<file path="config.mk">
export PLATFORM = ihp-sg13g2
export DESIGN_NAME = add_serial_sched
export DESIGN_NICKNAME = d
export VERILOG_FILES = /design/src/rtl/add_serial_sched_pkg.sv /design/src/rtl/add_serial_sched_rr.sv /design/src/rtl/add_serial_sched.sv
export SDC_FILE = /design/constraint.sdc
export NUM_CORES = 1
export LEC_CHECK = 0
export BUFFER_PORTS_ARGS = -buffer_cell sg13g2_buf_2
export CORE_UTILIZATION = 40
export DETAILED_ROUTE_END_ITERATION = 10
export PLACE_DENSITY = 0.78
export SYNTH_ARGS = -nofsm -noshare
export SYNTH_HDL_FRONTEND = slang
export SYNTH_SLANG_ARGS = --single-unit
</file>
<file path="constraint.sdc">
create_clock -name clk -period 1.4 [get_ports clk]
set_input_delay 0.14 -clock clk [delete_from_list [all_inputs] [get_ports clk]]
set_output_delay 0.14 -clock clk [all_outputs]
set_load 0.005 [all_outputs]
</file>
<file path="src/rtl/add_serial_sched_pkg.sv">
// Shared types and defaults for the serial-adder scheduler.
// Holds the FSM state enum, default parameters and an index-width helper.
package add_serial_sched_pkg;

    typedef enum logic [1:0] {
        IDLE,
        LAUNCH,
        WAIT,
        RESP
    } state_t;

    localparam int N_REQ_DEF   = 4;
    localparam int W_DEF       = 8;
    localparam int ADD_LAT_DEF = 10;
    localparam int CNT_W       = 8;

    function automatic int idx_w(input int n);
        return (n > 1) ? $clog2(n) : 1;
    endfunction

endpackage

</file>
<file path="src/rtl/add_serial_sched_rr.sv">
// Combinational round-robin winner select for the serial-adder scheduler.
// Ports: req (requests), ptr (search start) -> onehot, idx, valid.
module rr_arb
    import add_serial_sched_pkg::*;
#(
    parameter int N_REQ = N_REQ_DEF,
    parameter int IW    = idx_w(N_REQ)
) (
    input  logic [N_REQ-1:0] req,
    input  logic [IW-1:0]    ptr,
    output logic [N_REQ-1:0] onehot,
    output logic [IW-1:0]    idx,
    output logic             valid
);

    logic [IW-1:0] lo_any;
    logic [IW-1:0] lo_hi;
    logic          any_hi;

    // Lowest request at or above ptr wins; otherwise wrap to the
    // lowest request overall.
    always_comb begin
        lo_any = '0;
        lo_hi  = '0;
        any_hi = 1'b0;
        for (int i = N_REQ - 1; i >= 0; i--) begin
            if (req[i]) begin
                lo_any = IW'(i);
            end
            if (req[i] && (i >= int'(ptr))) begin
                lo_hi  = IW'(i);
                any_hi = 1'b1;
            end
        end
    end

    assign valid = |req;
    assign idx   = any_hi ? lo_hi : lo_any;

    always_comb begin
        onehot = '0;
        for (int i = 0; i < N_REQ; i++) begin
            onehot[i] = valid && (idx == IW'(i));
        end
    end

endmodule

</file>
<file path="src/rtl/add_serial_sched.sv">
// Round-robin scheduler sharing one multi-cycle serial adder among N_REQ
// requesters. Ports: clk, rst (async, active-high), req/op_a/op_b in,
// gnt out, add_en/add_a/add_b/add_out adder side, res_valid/res_id/
// res_data/res_ready result handshake, busy. Optional ops_done counter
// under macro ADD_SERIAL_SCHED_STATS_EN.
module add_serial_sched
    import add_serial_sched_pkg::*;
#(
    parameter int N_REQ   = N_REQ_DEF,
    parameter int W       = W_DEF,
    parameter int ADD_LAT = ADD_LAT_DEF,
    parameter int IW      = idx_w(N_REQ)
) (
    input  logic               clk,
    input  logic               rst,
    input  logic [N_REQ-1:0]   req,
    input  logic [N_REQ*W-1:0] op_a,
    input  logic [N_REQ*W-1:0] op_b,
    output logic [N_REQ-1:0]   gnt,
    output logic               add_en,
    output logic [W-1:0]       add_a,
    output logic [W-1:0]       add_b,
    input  logic [W-1:0]       add_out,
    output logic               res_valid,
    output logic [IW-1:0]      res_id,
    output logic [W-1:0]       res_data,
    input  logic               res_ready,
    output logic               busy
`ifdef ADD_SERIAL_SCHED_STATS_EN
    ,
    output logic [15:0]        ops_done
`endif
);

    state_t           state;
    state_t           state_nx;
    logic [IW-1:0]    rr_ptr;
    logic [CNT_W-1:0] cnt;
    logic [N_REQ-1:0] arb_onehot;
    logic [IW-1:0]    arb_idx;
    logic             arb_valid;
    logic [W-1:0]     sel_a;
    logic [W-1:0]     sel_b;
    logic             take;
    logic             done;
    logic             hs;

    rr_arb #(
        .N_REQ (N_REQ),
        .IW    (IW)
    ) u_arb (
        .req    (req),
        .ptr    (rr_ptr),
        .onehot (arb_onehot),
        .idx    (arb_idx),
        .valid  (arb_valid)
    );

    always_comb begin
        sel_a = '0;
        sel_b = '0;
        for (int i = 0; i < N_REQ; i++) begin
            if (arb_onehot[i]) begin
                sel_a = op_a[i*W +: W];
                sel_b = op_b[i*W +: W];
            end
        end
    end

    always_ff @(posedge clk or posedge rst) begin
        if (rst) begin
            state <= IDLE;
        end else begin
            state <= state_nx;
        end
    end

    always_comb begin
        state_nx  = state;
        gnt       = '0;
        add_en    = 1'b0;
        res_valid = 1'b0;
        busy      = 1'b1;
        take      = 1'b0;
        done      = 1'b0;
        hs        = 1'b0;
        unique case (state)
            IDLE: begin
                busy = 1'b0;
                if (arb_valid) begin
                    gnt      = arb_onehot;
                    take     = 1'b1;
                    state_nx = LAUNCH;
                end
            end
            LAUNCH: begin
                add_en   = 1'b1;
                state_nx = WAIT;
            end
            WAIT: begin
                if (cnt == '0) begin
                    done     = 1'b1;
                    state_nx = RESP;
                end
            end
            RESP: begin
                res_valid = 1'b1;
                if (res_ready) begin
                    hs       = 1'b1;
                    state_nx = IDLE;
                end
            end
            default: state_nx = IDLE;
        endcase
    end

    // Operands and index are captured at grant so later req/operand
    // changes cannot disturb the operation in flight.
    always_ff @(posedge clk or posedge rst) begin
        if (rst) begin
            rr_ptr   <= '0;
            cnt      <= '0;
            add_a    <= '0;
            add_b    <= '0;
            res_id   <= '0;
            res_data <= '0;
        end else begin
            if (take) begin
                add_a  <= sel_a;
                add_b  <= sel_b;
                res_id <= arb_idx;
            end
            if (add_en) begin
                cnt <= CNT_W'(ADD_LAT - 1);
            end else if ((state == WAIT) && (cnt != '0)) begin
                cnt <= cnt - 1'b1;
            end
            if (done) begin
                res_data <= add_out;
            end
            if (hs) begin
                rr_ptr <= (res_id == IW'(N_REQ - 1)) ? '0 : res_id + 1'b1;
            end
        end
    end

`ifdef ADD_SERIAL_SCHED_STATS_EN
    logic [15:0] ops_cnt;

    always_ff @(posedge clk or posedge rst) begin
        if (rst) begin
            ops_cnt <= '0;
        end else if (hs) begin
            ops_cnt <= ops_cnt + 16'd1;
        end
    end

    assign ops_done = ops_cnt;
`endif

endmodule

</file>
# After elaboration in Yosys (flattened, before gate mapping)
# Index checks and enable logic that the tools add are counted.
dict set report totals {
  memories 0
  mem_bits_ro 0
  wordCells 75
  latch_bits 0
  output_inout_bits 33
  ff_bits 38
  mem_bits_rw 0
}
dict set report op_classes {
  n_shift 0
  n_lt_le_gt_ge 3
  n_eq_ne 10
  n_div 0
  reduce_logical 15
  bitwise_logic 0
  n_mux 38
  addsub 2
  multipliers 0
}
# cell n
set op_table {}
lappend op_table {{$mux 8} 10}
lappend op_table {{$mux 2} 12}
lappend op_table {{$mux 1} 13}
lappend op_table {{$eq 2x2->1 const B} 5}
lappend op_table {{$logic_and 1x1->1} 8}
lappend op_table {{$logic_not 8->1} 1}
lappend op_table {{$mux 4} 2}
lappend op_table {{$pmux 2 s4} 1}
lappend op_table {{$reduce_bool 8->1} 1}
lappend op_table {{$sub 8x1->8 const B} 1}
lappend op_table {{$eq 2x1->1 const B} 2}
lappend op_table {{$ge 1x2->1 const A} 2}
lappend op_table {{$logic_not 2->1} 2}
lappend op_table {{$ne 2x2->1 const B} 2}
lappend op_table {{$reduce_or 4->1} 1}
lappend op_table {{$reduce_and 3->1} 1}
lappend op_table {{$add 2x1->2 const B} 1}
lappend op_table {{$ge 2x2->1 const A} 1}
lappend op_table {{$ne 2x1->1 const B} 1}
lappend op_table {{$reduce_bool 2->1} 1}

# Longest topological paths before layout
# Gate-level depths: netlist of the first run.
dict set report depth {
  depth_word 12
  depth_mapped 7
  depth_no_buf 5
}

# By module
# From an unflattened synthesis of the first run, not the netlist that was laid out.
dict set report hier_totals {
  hier_cells 267
  area_unflattened_um2 4181.5
}
# mod area_per_inst_um2 instances seq_area_each_um2 cells_each
set modules_own_cells {}
lappend modules_own_cells {add_serial_sched 3869.5 1 1861.6 235}
lappend modules_own_cells {rr_arb 312.1 1 0.0 32}

# Least setup slack after synthesis of the first run
# Ideal clock, no wire load.
dict set report synth_timing {
  path_type {register to register}
  start {register rr_ptr[1]}
  end {register add_a[0]}
  setup_slack_ns 0.424
  setup_ns 0.130
  path_buffers 2
  arrival_ns 0.846
  path_stages_with_launch 8
  synth_period_minus_slack_ns 0.976
  cell_sequence {dfrbpq_1 -> buf_8 -> nor2_2 -> a221oi_1 -> nor2_2 -> buf_8 -> a22oi_1 -> a22oi_1}
}
dict set report synth_via {
  elab_chain_len 12
  word_cells_on_any_way 25
  cone_classes {order compare (3); eq/ne (3); mux (11); reduce/logical (8)}
}
# item line_no
set synth_rtl {}
lappend synth_rtl {{start, declared} add_serial_sched.sv:37} ;# logic [IW-1:0] rr_ptr;
lappend synth_rtl {{start signal, assigned} add_serial_sched.sv:142} ;# rr_ptr <= (res_id == IW'(N_REQ - 1)) ? '0 : res_id + 1'b1;
lappend synth_rtl {{$ge 2x2->1} add_serial_sched_rr.sv:30} ;# if (req[i] && (i >= int'(ptr))) begin
lappend synth_rtl {{$logic_and 1x1->1} add_serial_sched_rr.sv:30}
lappend synth_rtl {{$mux 2 or $mux 1 (tied branches) (3 in series)} add_serial_sched_rr.sv:30}
lappend synth_rtl {{$mux 2 (*)} add_serial_sched_rr.sv:38} ;# assign idx = any_hi ? lo_hi : lo_any;
lappend synth_rtl {{$logic_not 2->1} add_serial_sched_rr.sv:43} ;# onehot[i] = valid && (idx == IW'(i));
lappend synth_rtl {{$logic_and 1x1->1} add_serial_sched_rr.sv:43}
lappend synth_rtl {{$mux 8 (3 in series)} add_serial_sched.sv:63} ;# if (arb_onehot[i]) begin
lappend synth_rtl {{$mux 8 (*)} add_serial_sched.sv:63}
lappend synth_rtl {{end signal, assigned} add_serial_sched.sv:129} ;# add_a <= sel_a;
lappend synth_rtl {{end, declared} add_serial_sched.sv:21} ;# output logic [W-1:0] add_a,
# Mark *: on every way between the ends. The rest lies on a longest branch, timed or not.
# A chain may end at the register's enable or synchronous reset.

# Final worst setup path of the first run
dict set report layout_timing {
  start {register rr_ptr[0]}
  end {output port gnt[1]}
}
dict set report layout_via {
  elab_chain_len 10
  word_cells_on_any_way 17
  cone_classes {order compare (3); eq/ne (1); mux (9); reduce/logical (4)}
}
# item line_no
set layout_rtl {}
lappend layout_rtl {{$ge 2x2->1} add_serial_sched_rr.sv:30}
lappend layout_rtl {{$logic_and 1x1->1} add_serial_sched_rr.sv:30}
lappend layout_rtl {{$mux 2 or $mux 1 (tied branches) (3 in series)} add_serial_sched_rr.sv:30}
lappend layout_rtl {{$mux 2 (*)} add_serial_sched_rr.sv:38}
lappend layout_rtl {{$eq 2x1->1 (*)} add_serial_sched_rr.sv:43}
lappend layout_rtl {{$logic_and 1x1->1 (*)} add_serial_sched_rr.sv:43}
lappend layout_rtl {{$mux 4 (*)} add_serial_sched.sv:90} ;# if (arb_valid) begin
lappend layout_rtl {{$mux 4 (*)} add_serial_sched.sv:87} ;# unique case (state)
lappend layout_rtl {{end, declared} add_serial_sched.sv:19} ;# output logic [N_REQ-1:0] gnt,
# Marks and branches as above.

==> impl_metrics.py, run 1 <==
metrics = {
    "grt": {
        "track_usage_pct": 7.75,
        "grt_pass1_vias": 2241,
        "grt_pass1_wl_um": 14800,
        "antenna_found_initial": 0,
        "grt_overflow_total": 0,
        "grt_max_degree": 9,
    },
    "floorplanning": {
        "start_util_pct": 41.0,
        "die_h_um": 131,
        "die_w_um": 131,
        "io_pins": 112,
        "tap_cells": 0,
        "fp-row-count": 25,
        "core_area_mm2": 0.00907,
        "die-area_mm2": 0.0173,
    },
    "final_layout": {
        "instances_no_fill": 353,
        "drive_gt1_share_pct": 36.5,
        "syn_to_final_growth_pct": 31.3,
        "fillers": 513,
        "mostFrequentLayoutCell": "buf_2",
        "layout_common_cells": "buf_2, dfrbpq_1, a22oi_1",
        "fin_util_pct": 53.9,
        "n_antenna_cell": 0,
        "fin_nets": 432,
        "final_cell_area_mm2": 0.00489,
    },
    "placement": {
        "placed_cell_area_mm2": 0.00474,
        "dp.final_hpwl_um": 8190,
        "place_ws_ns": 0.186,
        "port_buffers": 111,
        "placed_cells": 341,
        "gp_congestion": 0.583,
    },
    "logic_synthesis": {
        "syn-num-nets": 295,
        "ys_seq_area_share_pct": 50.0,
        "ys_warn_count": 1,
        "synth_seq_cells": 38,
        "syn_area_per_cell_um2": 17.2,
        "yosys.cell_types.count": 25,
        "synthesis.instances": 216,
        "syn_area_mm2": 0.00372,
    },
    "sta": {
        "fmax_ghz": 0.791,
        "max_slew_margin_pct": 90.7,
        "drv_fanout": 0,
        "post-route-period-util_pct": 90.3,
        "min_period_ns": 1.26,
        "rsz0062_at_grt": "no",
        "tightest_slew_ns": 0.234,
        "fin_setup_tns_ns": 0,
        "fin_hold_ws_ns": 0.0658,
        "hold_viol": 0,
        "setup_viol": 0,
        "drv_slew": 0,
        "setup_slack_ns": 0.136,
        "skew_ns": 0.00529,
    },
    "detailed_routing": {
        "viasPerCell": 6.17,
        "drc": 0,
        "num_vias": 2178,
        "wl_um": 9890,
        "dr.pass1.iters": 4,
        "drtAntennaViolNets": 0,
        "routedWlPerCell_um": 28.0,
        "drt_iter0_markers": 240,
    },
    "status": {
        "status": "completed",
    },
    "clock_network": {
        "clk_latency_ns": 0.22,
        "h-tree-depth": 3,
        "cts.path.max_buffers": 2,
        "cts_tree": "done",
        "clk_pin_slew_ns": 0.04,
        "cts_made_buffers": 9,
        "clock-sinks": 38,
        "ctsRootBufferMaster": "buf_4",
    },
    "pwr": {
        "ir_drop_mv": 9.23,
        "power_per_cell_area_mw_per_mm2": 880,
        "power.static_leakage_nw": 291,
        "power_mw": 4.30,
    },
    "worst_setup_path": {
        "crit_required_ns": 1.26,
        "setup.worst_path.start_class": "register",
        "crit_chain": "inv_1 > a221oi_1 > buf_1 > and2_1 > buf_2",
        "crit_fanout": 8,
        "worstPathArrival_ns": 1.12,
        "max_stage_delay_ns": 0.24,
        "crit_buf_inv": 3,
        "slowest_stage": "dfrbpq_1",
        "r2r_slack_ns": 0.18,
        "crit_family": "buffers and inverters",
        "endpoint_kind": "output pin",
        "crit_type": "reg -> out",
    },
    "job": {
        "max_cap_violations": 0,
    },
    "min_path": {
        "hp-class": "in -> reg",
    },
}
-- flip-flops by register name, indices dropped and copies added (netlist names) --
| register | flops |
|---|---|
| rr_ptr | 2 |
| state | 2 |
| res_id | 2 |
| res_data | 8 |
| add_a | 8 |
| add_b | 8 |
| cnt | 8 |
-- cells by family after synthesis --
kind of cell	after synthesis	synth area share [%]
AO/OA/AOI/OAI	76	23.2
XOR/XNOR	1	0.390
buffers and inverters	37	8.58
flip-flops	38	50.0
multiplexers	10	4.87
AND/OR/NAND/NOR	54	13.0
-- Yosys cell counts (all sizes together) --
| cell | count | share of area [%] |
|---|---|---|
| nand2 | 11 | 2.1 |
| a221oi | 20 | 7.8 |
| and2 | 5 | 1.2 |
| a21oi | 9 | 2.2 |
| nor2 | 12 | 2.7 |
| nor4 | 1 | 0.29 |
| dfrbpq | 38 | 50 |
| nand3 | 8 | 1.9 |
| nand2b | 6 | 1.6 |
| nor3 | 7 | 1.9 |
| xnor2 | 1 | 0.39 |
| inv | 25 | 3.7 |
| mux2 | 10 | 4.9 |
| a22oi | 34 | 9.9 |
| nor2b | 3 | 0.83 |
| a21o | 1 | 0.34 |
| o21ai | 12 | 2.9 |
| nand4 | 1 | 0.29 |
| buf | 12 | 4.9 |
-- timing repair --
action	in CTS	in global routing
hold buffers	0	0
setup endpoints to repair	1	0
setup buffers	1	0
resized for setup	0	0
-- worst paths after layout --
check / from / to / cells past startpoint
worst max-delay path: rr_ptr[0] / gnt[1] / 5
worst min-delay path: res_ready / state[1] / 2
worst max register to register: rr_ptr[0] / add_b[2] / 6
worst min register to register: cnt[7] / cnt[7] / 2
max in group asynchronous: rst / add_a[3] / 4
min in group asynchronous: rst / add_b[4] / 2
-- per-layer routing --
metal	vias to the layer above	wire [um]	GRT usage (%)
Metal3	78	3910	10.9
Metal1	1107	-	-
Metal2	993	5520	21.3
Metal4	0	455	0.191
Metal5	-	0	0
-- worst register-to-register path: cells and delay by family, from the launching register on --
kind | cells | stage delay [ns]
buffers and inverters | 3 | 0.49
DFF | 1 | 0.24
AOI/OAI and AO/OA | 3 | 0.36
-- where the power goes --
group / internal (mW) / total [mW] / switching, mW
logic: 0.716 / 1.48 / 0.763
registers: 2.14 / 2.34 / 0.202
clock network: 0.240 / 0.479 / 0.239
-- area by class of cell --
class | instances | area (um^2) | area share, %
clock inverters | 2 | 10.9 | 0.223
multi-input cells | 141 | 1540 | 31.6
inverters | 25 | 136 | 2.78
flip-flops and latches | 38 | 1860 | 38.1
clock buffers | 9 | 131 | 2.67
repair buffers | 138 | 1210 | 24.7
Note: power is estimated with default switching activity, not from simulation.
==> run 2: changes to the inputs <==
- RECOVER_POWER: unset -> 25
- clock period: 1.4 -> 1.5 ns (I/O delays scaled with it)
==> run 2 against run 1 <==
- first-iteration DRC count fell by 38%
- cell count fell by 1.1%
- critical path depth did not move
- critical path type unchanged
- largest power group unchanged
- clock power fell by 9.0%
- critical endpoint is now gnt[0]
- clock skew fell by 0.0018 ns
- sequential power fell by 6%
- count of clock-buffer cells in the layout did not move
- wire length fell by 5.5%
==> impl_metrics.py, run 2 (same netlist as run 1, synthesis figures left out) <==
metrics = {
    "status": {
        "status": "completed",
    },
    "worst_setup_path": {
        "worstPathArrival_ns": 1.22,
        "r2r_cells": 5,
        "endpoint_kind": "output pin",
        "crit_type": "reg -> out",
        "crit_fanout": 7,
        "setup.worst_path.start_class": "register",
        "crit_required_ns": 1.35,
        "slowest_stage": "dfrbpq_1",
        "crit_chain": "nor2_1 > nand2b_1 > buf_1 > nor3_1 > buf_2",
        "max_stage_delay_ns": 0.22,
    },
    "floorplanning": {
        "core_area_mm2": 0.00907,
        "die_w_um": 131,
        "io_pins": 112,
        "die-area_mm2": 0.0173,
        "die_h_um": 131,
        "tap_cells": 0,
        "start_util_pct": 41.0,
        "fp-row-count": 25,
    },
    "min_path": {
        "hold_depth": 2,
        "hp-class": "in -> reg",
    },
    "detailed_routing": {
        "wirelength_metal2_um": 5150,
        "drc": 0,
        "dr.pass1.iters": 4,
        "drt_iter0_markers": 148,
        "num_vias": 2102,
        "wl_um": 9350,
        "metal4_length_um": 238,
        "drtAntennaViolNets": 0,
        "viasPerCell": 6.02,
        "wl_metal3_um": 3960,
        "routedWlPerCell_um": 26.8,
    },
    "grt": {
        "grt_pass1_wl_um": 13800,
        "antenna_found_initial": 0,
        "grt_overflow_total": 0,
        "track_usage_pct": 7.21,
        "grt_max_degree": 9,
        "grt_pass1_vias": 2073,
    },
    "sta": {
        "drv_fanout": 0,
        "tightest_slew_ns": 0.239,
        "fin_hold_ws_ns": 0.0859,
        "skew_ns": 0.00350,
        "drv_slew": 0,
        "setup_slack_ns": 0.128,
        "fmax_ghz": 0.729,
        "min_period_ns": 1.37,
        "hold_viol": 0,
        "fin_setup_tns_ns": 0,
        "max_slew_margin_pct": 90.5,
        "setup_viol": 0,
        "post-route-period-util_pct": 91.5,
        "rsz0062_at_grt": "no",
    },
    "clock_network": {
        "ctsRootBufferMaster": "buf_4",
        "clock-sinks": 38,
        "cts-resized-gates": 0,
        "cts_made_buffers": 9,
        "h-tree-depth": 3,
        "cts.path.max_buffers": 2,
        "clk_pin_slew_ns": 0.04,
        "ctsHoldBuffers": 0,
        "postCtsSetupBuffers": 0,
        "cts_tree": "done",
        "clk_latency_ns": 0.22,
    },
    "final_layout": {
        "mostFrequentLayoutCell": "buf_2",
        "instances_no_fill": 349,
        "layout_common_cells": "buf_2, dfrbpq_1, a22oi_1",
        "n_antenna_cell": 0,
        "drive_gt1_share_pct": 37.0,
        "syn_to_final_growth_pct": 30.5,
        "fin_nets": 428,
    },
    "placement": {
        "placed_cells": 338,
        "gp_congestion": 0.590,
        "place_ws_ns": 0.286,
        "dp.final_hpwl_um": 7840,
        "port_buffers": 111,
    },
    "pwr": {
        "power_per_cell_area_mw_per_mm2": 818,
        "ir_drop_mv": 4.94,
        "power.static_leakage_nw": 288,
        "power_mw": 3.98,
    },
    "job": {
        "max_cap_violations": 0,
    },
}
run 2: critical path: cells and delay by family (launching register included):
kind,cells,cell delay (ns)
buffers and inverters,2,0.27
flip-flops,1,0.22
AND/OR/NAND/NOR,3,0.51
run 2: path summary, 6_finish.rpt:
path | slack, ns | to | from
min in group asynchronous | 0.24 | add_b[3] | rst
max in group asynchronous | 0.89 | res_id[0] | rst
hold reg to reg | 0.29 | cnt[7] | cnt[7]
hold / removal | 0.09 | state[1] | res_ready
setup reg to reg | 0.27 | add_a[3] | rr_ptr[1]
setup / recovery | 0.13 | gnt[0] | state[1]
run 2: report_power, final:
| group | switching [mW] | internal [mW] | total [mW] |
|---|---|---|---|
| logic | 0.691 | 0.660 | 1.35 |
| clock network | 0.213 | 0.223 | 0.436 |
| registers | 0.192 | 2.00 | 2.19 |
| total | 1.10 | 2.88 | 3.98 |
run 2: stage by stage:
stage | util (%) | area (um^2)
floorplan | - | 3720
global route | 53.6 | 4860
CTS | 53.6 | 4860
detailed placement | 52.0 | 4720
finish | 53.6 | 4860
global placement | 52.0 | 4720
run 2: final cells by class:
class	count	area, um^2
Sequential cell	38	1860
Fill cell	534	4210
Inverter	25	136
Clock inverter	2	10.9
Timing Repair Buffer	134	1180
Multi-Input combinational cell	141	1540
Clock buffer	9	131
run 2: routing by layer:
layer   GRT usage, %  share of wire (%)
Metal3          11.0                 42
Metal5             0                  0
Metal2          18.7                 55
Metal4         0.219                2.5
==> run 3: changes to the inputs <==
- SETUP_SLACK_MARGIN: unset -> 0.3
==> run 3 against run 2 <==
- clock skew about the same
- cell area up 2.7%
- sequential cell count unchanged
- maximum frequency up 18%
- worst setup slack better by 0.21 ns
- non-clock buffer count up 9
- sequential power about the same
- cell count up 2.6%
- first-iteration DRC count up 11%
- largest power group unchanged
- highest routed layer unchanged
==> impl_metrics.py, run 3 (same netlist as run 1, synthesis figures left out) <==
metrics = {
    "final_layout": {
        "final_cell_area_mm2": 0.00499,
        "n_antenna_cell": 0,
        "fin_util_pct": 55.0,
        "fin_nets": 437,
        "mostFrequentLayoutCell": "buf_2",
        "syn_to_final_growth_pct": 34.0,
        "layout_common_cells": "buf_2, dfrbpq_1, a22oi_1",
        "multi_input_area_mm2": 0.00157,
        "final-seq-area_mm2": 0.00187,
        "instances_no_fill": 358,
        "drive_gt1_share_pct": 40.2,
        "fillers": 521,
    },
    "floorplanning": {
        "io_pins": 112,
        "die_w_um": 131,
        "die_h_um": 131,
        "tap_cells": 0,
        "core_area_mm2": 0.00907,
        "die-area_mm2": 0.0173,
        "fp-row-count": 25,
        "start_util_pct": 41.0,
    },
    "grt": {
        "grt_overflow_total": 0,
        "antenna_found_initial": 0,
        "grt_max_degree": 9,
        "grt_pass1_wl_um": 13800,
        "track_usage_pct": 7.22,
        "grt_pass1_vias": 2076,
    },
    "detailed_routing": {
        "drc": 0,
        "viasPerCell": 5.94,
        "drtAntennaViolNets": 0,
        "drt_iter0_markers": 164,
        "routedWlPerCell_um": 26.4,
        "wl_um": 9460,
        "dr.pass1.iters": 4,
        "num_vias": 2128,
    },
    "sta": {
        "fin_hold_ws_ns": 0.0772,
        "skew_ns": 0.00351,
        "tightest_slew_ns": 0.237,
        "setup_slack_ns": 0.337,
        "min_period_ns": 1.16,
        "fmax_ghz": 0.860,
        "fin_setup_tns_ns": 0,
        "rsz0062_at_grt": "yes",
        "post-route-period-util_pct": 77.6,
        "max_slew_margin_pct": 90.6,
        "drv_fanout": 0,
        "setup_viol": 0,
        "hold_viol": 0,
        "drv_slew": 0,
    },
    "clock_network": {
        "clk_pin_slew_ns": 0.04,
        "cts_tree": "done",
        "clock-sinks": 38,
        "ctsRootBufferMaster": "buf_4",
        "ctsHoldBuffers": 0,
        "clk_latency_ns": 0.22,
        "h-tree-depth": 3,
        "cts_made_buffers": 9,
        "cts.path.max_buffers": 2,
    },
    "placement": {
        "port_buffers": 111,
        "placed_cells": 338,
        "placed_cell_area_mm2": 0.00472,
        "gp_congestion": 0.590,
        "dp.final_hpwl_um": 7840,
        "place_ws_ns": 0.286,
    },
    "job": {
        "max_cap_violations": 0,
    },
    "worst_setup_path": {
        "setup.worst_path.start_class": "register",
        "crit_fanout": 6,
        "worstPathArrival_ns": 1.01,
        "endpoint_kind": "output pin",
        "crit_type": "reg -> out",
        "crit_required_ns": 1.35,
    },
    "pwr": {
        "power.static_leakage_nw": 284,
        "ir_drop_mv": 4.94,
        "power_per_cell_area_mw_per_mm2": 818,
        "power_mw": 4.08,
    },
    "min_path": {
        "hp-class": "in -> reg",
    },
    "status": {
        "status": "completed",
    },
}
## run 3: cell count changes in the layout (fill, tap and decap cells not counted), sizes merged
cell,change
buf,+9
## run 3: path summary, 6_finish.rpt
kind / startpoint / to / slack (ns) / cells after the start
max in group asynchronous: rst / res_id[0] / 0.89 / 4
setup / recovery: rr_ptr[1] / gnt[2] / 0.34 / 6
hold / removal: res_ready / state[1] / 0.08 / 2
hold reg to reg: cnt[7] / cnt[7] / 0.29 / 2
setup reg to reg: rr_ptr[1] / add_b[1] / 0.34 / 8
min in group asynchronous: rst / add_b[3] / 0.24 / 2
## run 3: cell type report
class | instances | area share (%)
Clock inverter | 2 | 0.218
Multi-Input combinational cell | 141 | 31.4
Timing Repair Buffer | 143 | 25.6
Clock buffer | 9 | 2.62
Sequential cell | 38 | 37.4
Inverter | 25 | 2.73
## run 3: critical path: stages (launching register included)
cell and delay (ns):
dfrbpq_2 0.23, buf_1 0.13, nor2_2 0.05, a221oi_1 0.14
buf_2 0.13, nor3_2 0.04, buf_2 0.08
## run 3: timing repair
action | 4_1_cts | 5_1_grt
gates resized for setup | 4 | 12
setup buffers | 1 | 8
setup endpoints to repair | 9 | 27
pin swaps | 0 | 11
## run 3: where the power goes
group          internal [mW]  switching, mW  total (mW)
logic                  0.726          0.719        1.44
registers               2.00          0.195        2.20
clock network          0.223          0.213       0.436
total                   2.95           1.13        4.08
## run 3: layer usage
layer | vias up | track usage (%) | routed length [um] | part of all wire [%]
Metal1 | 1115 | - | - | -
Metal2 | 951 | 18.8 | 5260 | 56
Metal3 | 62 | 10.9 | 3920 | 41
Metal4 | 0 | 0.219 | 288 | 3.0
Metal5 | - | 0 | 0 | 0
